$ cat src/rtl/dmem_port_arbiter.sv
// Shares one data-memory port between the pipeline MEM stage (P) and a debug/loader port (D).
// Default arbitration is P priority with a starvation guard; define ARB_RR_EN for round-robin.
module dmem_port_arbiter #(
  parameter int M          = 32,
  parameter int ADDR_W     = 32,
  parameter int RD_LAT     = 1,
  parameter int STARVE_MAX = 4
) (
  input  logic              CLK,
  input  logic              RST,
  input  logic              p_req,
  input  logic              p_we,
  input  logic [ADDR_W-1:0] p_addr,
  input  logic [M-1:0]      p_wdata,
  output logic [M-1:0]      p_rdata,
  output logic              p_ack,
  output logic              p_stall,
  input  logic              d_req,
  input  logic              d_we,
  input  logic [ADDR_W-1:0] d_addr,
  input  logic [M-1:0]      d_wdata,
  output logic [M-1:0]      d_rdata,
  output logic              d_ack,
  output logic              mem_we,
  output logic [ADDR_W-1:0] mem_addr,
  output logic [M-1:0]      mem_wdata,
  input  logic [M-1:0]      mem_rdata,
  output logic              busy
);

  localparam int CNT_W = (RD_LAT > 1) ? $clog2(RD_LAT) : 1;

  typedef enum logic [1:0] {IDLE, ACCESS, RESP} state_t;

  state_t            state;
  logic [CNT_W-1:0]  cnt;
  logic              win_d;
  logic              lat_we;
  logic [ADDR_W-1:0] lat_addr;
  logic [M-1:0]      lat_wdata;
  logic              grant_d;

`ifdef ARB_RR_EN
  logic last_d;
  // Tie goes to whoever was not granted last; pointer resets to P so D wins first.
  always_comb grant_d = d_req & (~p_req | ~last_d);
`else
  localparam int SC_W = $clog2(STARVE_MAX + 1);
  logic [SC_W-1:0] scnt;
  always_comb grant_d = d_req & (~p_req | (scnt == SC_W'(STARVE_MAX)));
`endif

  always_ff @(posedge CLK) begin
    if (!RST) begin
      state     <= IDLE;
      cnt       <= '0;
      win_d     <= 1'b0;
      lat_we    <= 1'b0;
      lat_addr  <= '0;
      lat_wdata <= '0;
      mem_we    <= 1'b0;
      p_ack     <= 1'b0;
      d_ack     <= 1'b0;
      p_rdata   <= '0;
      d_rdata   <= '0;
`ifdef ARB_RR_EN
      last_d    <= 1'b0;
`else
      scnt      <= '0;
`endif
    end else begin
      mem_we <= 1'b0;
      p_ack  <= 1'b0;
      d_ack  <= 1'b0;
      case (state)
        IDLE: begin
          if (p_req | d_req) begin
            state     <= ACCESS;
            win_d     <= grant_d;
            lat_we    <= grant_d ? d_we    : p_we;
            lat_addr  <= grant_d ? d_addr  : p_addr;
            lat_wdata <= grant_d ? d_wdata : p_wdata;
            mem_we    <= grant_d ? d_we    : p_we;
            cnt       <= CNT_W'(RD_LAT - 1);
`ifdef ARB_RR_EN
            last_d    <= grant_d;
`endif
          end
        end
        ACCESS: begin
          if (cnt == '0) begin
            state <= RESP;
            // Read data is sampled on the way into RESP and held until that side's next read.
            if (!lat_we) begin
              if (win_d) d_rdata <= mem_rdata;
              else       p_rdata <= mem_rdata;
            end
            if (win_d) d_ack <= 1'b1;
            else       p_ack <= 1'b1;
          end else begin
            cnt <= cnt - CNT_W'(1);
          end
        end
        RESP:    state <= IDLE;
        default: state <= IDLE;
      endcase
`ifndef ARB_RR_EN
      if (!d_req)              scnt <= '0;
      else if (state == IDLE)  scnt <= grant_d ? '0 : scnt + SC_W'(1);
`endif
    end
  end

  assign mem_addr  = lat_addr;
  assign mem_wdata = lat_wdata;
  assign busy      = (state != IDLE);
  assign p_stall   = p_req & ~p_ack;

endmodule

$ cat config.mk
export PLATFORM = asap7
export DESIGN_NAME = dmem_port_arbiter
export DESIGN_NICKNAME = d
export VERILOG_FILES = /design/src/rtl/dmem_port_arbiter.sv
export SDC_FILE = /design/constraint.sdc
export NUM_CORES = 1
export LEC_CHECK = 0
export BUFFER_PORTS_ARGS = -buffer_cell BUFx3_ASAP7_75t_R
export CORE_MARGIN = 3
export CORE_UTILIZATION = 40
export CORNER = TC
export CTS_BUF_LIST = BUFx4_ASAP7_75t_R
export DETAILED_ROUTE_END_ITERATION = 6
export PLACE_DENSITY = 0.68
export SYNTH_ARGS = -nofsm -noshare
export SYNTH_HDL_FRONTEND = slang
export SYNTH_SLANG_ARGS = --single-unit
$ cat constraint.sdc
# times in ps, capacitances in fF
create_clock -name CLK -period 740 [get_ports CLK]
set_input_delay 111 -clock CLK [delete_from_list [all_inputs] [get_ports CLK]]
set_output_delay 111 -clock CLK [all_outputs]
set_load 5 [all_outputs]
Word level (Yosys, flattened, before mapping)
Index checks and enable logic that the tools add are counted.
{ "op_classes": {"bitwise": 11, "reduce_logical": 11, "n_eq_ne": 4, "n_mux": 12, "add_sub_neg": 2} }
{ "ops": {"columns": ["op", "n"], "rows": [
  ["$mux 32", 2],
  ["$reduce_and 2->1", 4],
  ["$reduce_and 4->1", 2],
  ["$not 1->1", 7],
  ["$mux 1", 5],
  ["$mux 2", 2],
  ["$ne 2x2->1 const B", 2],
  ["$pmux 2 s2", 1],
  ["$reduce_bool 2->1", 2],
  ["$add 3x1->3 const B", 1],
  ["$eq 3x3->1 const B", 1],
  ["$mux 3", 1],
  ["$reduce_and 3->1", 1],
  ["$reduce_or 3->1", 1],
  ["$and 1x1->1", 2],
  ["$eq 2x1->1 const B", 1],
  ["$logic_not 2->1", 1],
  ["$or 1x1->1", 2],
  ["$pmux 1 s2", 1],
  ["$sub 1x1->1 const B", 1]
]} }
{ "word_totals": {"inputBits": 166, "register_bits": 139, "output_inout_bits": 133} }

Depth between registers and ports, before layout
Gate-level depths: netlist of the first run.
{ "depth": {"ltp_word": 4, "mapped_depth": 8, "mapped_depth_nobuf": 5} }

Least setup slack after synthesis of the first run
OpenSTA, ideal clock, no wires.
{ "synth_path": {"path_kind": "in2reg", "from": "input d_req", "to": "register scnt[0]", "cell_stages": 8, "path_slack_ps": 438.6, "arrival_time_ps": 280.4, "t_required_ps": 719.0, "path_buffers": 4, "setup_time_ps": 21.0, "cell_sequence": "BUFx6f AND2x2 AO32x1 BUFx6f BUFx12f BUFx12f OR3x1 AOI21x1"} }
{ "synth_via": {"elab_chain_cells": 2} }
{ "synth_lines": {"columns": ["item", "line_no", "rtl"], "rows": [
  ["from (decl)", "18", "input logic d_req,"],
  ["$and 1x1->1", "50", "always_comb grant_d = d_req & (~p_req | (scnt == SC_W'(STARVE_MAX)));"],
  ["$mux 3", "109", "else if (state == IDLE) scnt <= grant_d ? '0 : scnt + SC_W'(1);"],
  ["to (signal assigned)", "109", null],
  ["to (decl)", "49", "logic [SC_W-1:0] scnt;"]
]} }
Several ways; a longest one is shown, not always the timed one.
A chain may end at the register's enable or synchronous reset.

Worst setup path after layout of the first run
{ "layout_path": {"from": "register state[0]", "to": "register lat_addr[28], in the netlist mem_addr[28]"} }
{ "layout_via": {"elab_chain_cells": 2} }
{ "layout_lines": {"columns": ["item", "line_no", "rtl"], "rows": [
  ["from (decl)", "35", "state_t state;"],
  ["from (signal assigned)", "55", "state <= IDLE;"],
  ["from (signal assigned)", "78", "state <= ACCESS;"],
  ["from (signal assigned)", "92", "state <= RESP;"],
  ["$logic_not 2->1", "75", "case (state)"],
  ["$reduce_and 2->1 (no source line)", null, null],
  ["to (signal assigned)", "81", "lat_addr <= grant_d ? d_addr : p_addr;"],
  ["to (decl)", "39", "logic [ADDR_W-1:0] lat_addr;"]
]} }
No other way between the ends.

==> flow_metrics.tcl, run 1 <==
set metrics [dict create \
    drv_cap 0 \
    start_util_pct 40.91 \
    path_class "flop to flop" \
    fin_crit_ps 348.8 \
    cp_data_required_time_ps 811 \
    skew_ps 4.802 \
    core_sq_um 231.9 \
    fp.dieArea_sq_um 457.9 \
    synthArstFlopShare_pct 0 \
    cts_tree "built" \
    insertion_delay_ps 75 \
    grt_max_degree 70 \
    cp.arrival_ps 419 \
    synth_cell_types 22 \
    drt_iter0_drc 163 \
    outcome "finished clean" \
    synth_seq_cells 138 \
    max-slew-margin-rel_pct 22.66 \
    dpl-instance-area_sq_um 119.8 \
    cts_hold_buf 0 \
    end_kind "flop" \
    ys_warn_count 1 \
    power_density_mw_per_mm2 4718 \
    viasPerCell 6.116 \
    post-cts-setup-buffers 0 \
    hold_depth 2 \
    crit_fanout 35 \
    die_h_microns 21.40 \
    post_cts_resized 0 \
    finalWirelength_microns 2823 \
    finalMaxSlewViolations 0 \
    areaGrowthSynthToFinish_pct 29.70 \
    track_usage_pct 7.242 \
    tightest_slew_ps 247.5 \
    numPortBuffers 298 \
    synthCells 821 \
    syn-cell-area_sq_um 94.86 \
    rsz0062_at_grt "false" \
    final-setup-viol-count 0 \
    cp-start-kind "flop" \
    antennaDiodeCount 0 \
    grt_overflow 0 \
    fmax_ghz 2.867 \
    grt_pass1_vias 6852 \
    syn_area_per_cell_sq_um 0.1155 \
    cts_buffer_depth 2 \
    final_util_pct 53.06 \
    die_x_microns 21.40 \
    synth_fp_nets 987 \
    dr.pass1.iters 4 \
    rows 56 \
    ios 299 \
    grt_first_pass_wirelength_microns 4042 \
    cts_sinks 138 \
    min_period_over_period_pct 47.13 \
    reg2regPathDepth 5 \
    drt-wirelength-per-cell_microns 2.333 \
    vias 7400 \
    final_cell_area_sq_um 123.0 \
    clockRootBuffer "BUFx4" \
    htreeDepth 4 \
    hold_class "primary input to flop" \
    clkTransAtPathRegs_ps 25 \
    final_hold_viol_count 0 \
    setup-tns-final_ps 0 \
    cts_buffers 17 \
    gp_congestion 0.5469 \
    vdd_drop_max_mv 1.282 \
    synth_ff_type "DFFHQNx1" \
    synth-seq-area-share_pct 42.42 \
    p_leak_nw 116.8 \
    antenna_left 0 \
    hpwl_microns 2219 \
    final_nets 1251 \
    drive_gt1_share_pct 49.27 \
    drt_drc_violations_left 0 \
]
[kinds of logic (layout without fill, tap and decap cells)]
| kind of cell | Yosys count | count (layout) | synth area share (%) |
|---|---|---|---|
| simple gates | 150 | 150 | 13.91 |
| flops | 138 | 138 | 42.42 |
| compound gates | 269 | 269 | 28.99 |
| buf+inv | 264 | 541 | 14.68 |
[registers in the layout, indices dropped and copies added, names as in the netlist]
register and cells:
scnt 3, d_rdata 32, win_d 1, state 2
d_ack 1, lat_we 1, p_ack 1, mem_we 1
mem_addr 32, mem_wdata 32, p_rdata 32
[critical path, stage by stage (launching register included)]
cell,delay (ps)
DFFHQNx1,70
AND2x2,37
OAI21x1,85
BUFx3,74
AO21x1,34
OA21x2,24
[metrics by stage]
| stage | worst slack [ps] | hold WS, ps | instances | total power (W) |
|---|---|---|---|---|
| CTS | 393.8 | 51.82 | 1210 | 0.0005859 |
| detailed placement | 341.4 | 65.49 | 1178 | 0.0004445 |
| finish | 391.2 | 55.45 | 1210 | 0.0005804 |
| global placement | 340.3 | 64.73 | 1178 | 0.0004444 |
| global route | 380.1 | 49.21 | 1210 | 0.0006003 |
| floorplan | 438.6 | 61.92 | 821 | 0.0003877 |
[layout make-up]
type / count / area [sq um]
flip-flops and latches: 138 / 40.24
clock inverters: 12 / 1.152
well taps: 112 / 3.266
clock buffers: 20 / 2.041
multi-input cells: 419 / 40.71
inverters: 205 / 8.967
fillers: 1302 / 108.9
repair buffers: 304 / 26.65
[cells in the mapped netlist (2+ instances only)]
cell / instances / area (sq um)
BUFx12f: 2 / 0.5249
BUFx6f: 2 / 0.2916
BUFx3: 6 / 0.5249
OA211x2: 64 / 7.465
DFFHQNx1: 138 / 40.24
AO21x1: 68 / 5.949
OA21x2: 132 / 13.47
AO32x1: 2 / 0.2333
BUFx2: 48 / 3.499
OR4x1: 2 / 0.2041
AND3x1: 2 / 0.1750
INVx1: 205 / 8.967
NOR2x1: 65 / 5.686
NAND2x1: 68 / 5.949
OR3x1: 3 / 0.2624
AND2x2: 8 / 0.6998
[cells in the final DEF, fill, tap and decap left out, drive strengths merged]
master  instances
OAI22           1
AO32            2
AND2            8
AO21           68
DFFHQN        138
NAND2          68
OR3             3
INV           217
OA211          64
AOI21           1
OR4             2
AND4            1
OAI21           1
OA21          132
BUF           324
OR5             1
AND3            2
NOR2           65
[per-layer routing]
layer	routed length, microns	part of all wire, %	track usage, %
M3	915	32	10.12
M2	958	34	13.48
M4	631	22	8.383
M5	317	11	4.870
M7	0	0	0
M6	0	0	0
[power breakdown]
| group | internal (W) | switching [W] | leakage [nW] |
|---|---|---|---|
| Combinational | 0.0000884 | 0.0000906 | 82.0 |
| Clock | 0.0000571 | 0.0000895 | 3.79 |
| Sequential | 0.000247 | 0.00000815 | 30.9 |
[path summary, 6_finish.rpt]
path                                       startpoint                         to  slack (ps)
worst max-delay path            state[0]$_SDFFE_PN0P_  mem_addr[28]$_SDFFE_PN0P_         391
worst min-delay path                            d_req       scnt[1]$_SDFFE_PN0P_          55
worst max register to register  state[0]$_SDFFE_PN0P_  mem_addr[28]$_SDFFE_PN0P_         391
worst min register to register     win_d$_SDFFE_PN0P_           p_ack$_SDFF_PP0_          65
No activity file was read; power rests on OpenSTA's default activity.
==> run 2, diff against run 1 <==
- clock period: 740 -> 350 ps (I/O delays scaled with it)
==> run 2 against run 1 <==
Effect of this change: cell count increased by 2.1%; utilization up 1.1 points; register-to-register slack lost 340 ps; wire length increased by 1.2%; maximum frequency is 17% higher; clock-buffer cell count decreased by 1; die area did not move; largest cell class unchanged; largest power group unchanged.
==> flow_metrics.tcl, run 2 (same netlist as run 1, synthesis figures left out) <==
set metrics [dict create \
    gp_congestion 0.5423 \
    grt_pass1_vias 7017 \
    setup-tns-final_ps 0 \
    cp_data_required_time_ps 420 \
    drv_cap 0 \
    power_density_mw_per_mm2 9774 \
    viasPerCell 6.148 \
    finalMaxSlewViolations 0 \
    cts_tree "built" \
    drt_iter0_drc 188 \
    cts_hold_buf 1 \
    antennaDiodeCount 0 \
    rsz0062_at_grt "false" \
    cts_buffers 17 \
    slowest_stage "DFFHQNx1" \
    post_cts_resized 0 \
    end_kind "flop" \
    final_hold_viol_count 0 \
    rows 56 \
    min_period_over_period_pct 85.16 \
    hold_class "primary input to flop" \
    numPortBuffers 298 \
    worstReg2RegStart "scnt[1]$_SDFFE_PN0P_" \
    clkTransAtPathRegs_ps 25 \
    antenna_left 0 \
    fmax_ghz 3.355 \
    layout_common_cells "BUFx3 (300), INVx1 (205), DFFHQNx1 (138), OA21x2 (132)" \
    worstHoldStart "mem_rdata[16]" \
    final_nets 1276 \
    fin_crit_ps 298.1 \
    grt_overflow 0 \
    crit_chain "AND2x2, AO32x2, BUFx10, AO21x1, OA21x2" \
    max-slew-margin-rel_pct 51.16 \
    fill_cells 1264 \
    start_util_pct 40.91 \
    critPathMaxStageDelay_ps 73 \
    outcome "finished clean" \
    cp.arrival_ps 368 \
    insertion_delay_ps 74 \
    cts_buffer_depth 2 \
    vias 7593 \
    cp_num_buf_inv 1 \
    finalWirelength_microns 2857 \
    crit_family "compound AO/OA/AOI/OAI gates" \
    fp.dieArea_sq_um 457.9 \
    htreeDepth 4 \
    crit_fanout 116 \
    grt_first_pass_wirelength_microns 4133 \
    track_usage_pct 7.341 \
    hpwl_microns 2269 \
    drive_gt1_share_pct 50.40 \
    die_x_microns 21.40 \
    cp-start-kind "flop" \
    ios 299 \
    final-setup-viol-count 0 \
    final_common_cell "BUFx3" \
    die_h_microns 21.40 \
    grt_max_degree 117 \
    clockRootBuffer "BUFx4" \
    final_cell_area_sq_um 125.6 \
    drt_drc_violations_left 0 \
    cp-startpoint "scnt[1]$_SDFFE_PN0P_" \
    dr.pass1.iters 4 \
    cts_sinks 138 \
    tightest_slew_ps 156.3 \
    p_leak_nw 119.6 \
    path_class "flop to flop" \
    core_sq_um 231.9 \
    dpl-instance-area_sq_um 120.8 \
    drt-wirelength-per-cell_microns 2.313 \
    skew_ps 4.745 \
    post-cts-setup-buffers 0 \
    areaGrowthSynthToFinish_pct 32.39 \
    vdd_drop_max_mv 2.967 \
]
==> run 2: cell types whose count changed in the layout (fill, tap and decap cells not counted) <==
cell          delta
INVx2            +1
BUFx4            -1
BUFx2           +20
INVx5            -2
BUFx6f           +7
INVx3            +2
BUFx3            -3
INVx4            -1
CKINVDCx5p33     +1
BUFx10           +1
==> run 2: area by class of cell <==
class	count	area, sq um	share of cell area [%]
multi-input combinational	419	40.71	32.42
clock inverter	13	1.385	1.103
inverter	205	8.967	7.140
timing repair buffer	329	29.07	23.15
tap	112	3.266	2.601
clock buffer	19	1.939	1.544
sequential	138	40.24	32.04
==> run 2: report_power, final <==
group | switching, W | leakage (nW) | internal, W
Sequential | 0.0000172 | 30.9 | 0.000521
Clock | 0.000188 | 3.66 | 0.000116
Combinational | 0.000195 | 85.0 | 0.000190
Total | 0.000400 | 120 | 0.000827
==> run 2: layer usage <==
layer	part of all wire, %	GRT usage (%)	up-vias	wire length (microns)
M1	-	-	3140	-
M6	0	0	0	0
M3	34	10.35	504	964
M2	34	13.64	3775	965
M5	10	4.516	4	294
M4	22	8.805	170	633
M7	0	0	-	0
==> run 2: final timing paths <==
| path | to | slack (ps) | cells past startpoint |
|---|---|---|---|
| max | mem_addr[12]$_SDFFE_PN0P_ | 52 | 5 |
| min | p_rdata[16]$_SDFFE_PN0P_ | 6 | 2 |
| max reg2reg | mem_addr[12]$_SDFFE_PN0P_ | 52 | 5 |
| min reg2reg | p_ack$_SDFF_PP0_ | 62 | 1 |
==> run 2: stage by stage <==
step | std cells | util [%] | power [W] | setup slack, ps | hold WS [ps]
after detailed placement | 1183 | 52.09 | 0.0009419 | 72.18 | 64.22
final | 1235 | 54.16 | 0.001227 | 51.94 | 6.336
after CTS | 1216 | 53.56 | 0.001235 | 61.85 | 2.621
after global placement | 1183 | 52.09 | 0.0009412 | 75.53 | 64.66
after global routing | 1235 | 54.16 | 0.001270 | 47.33 | 0.07910
after floorplan | 821 | - | 0.0008196 | 100.9 | 61.92
==> run 2: worst reg2reg max path, stage by stage, from the launching register on <==
cell	delay, ps
DFFHQNx1	73
AND2x2	32
AO32x2	39
BUFx10	47
AO21x1	77
OA21x2	24
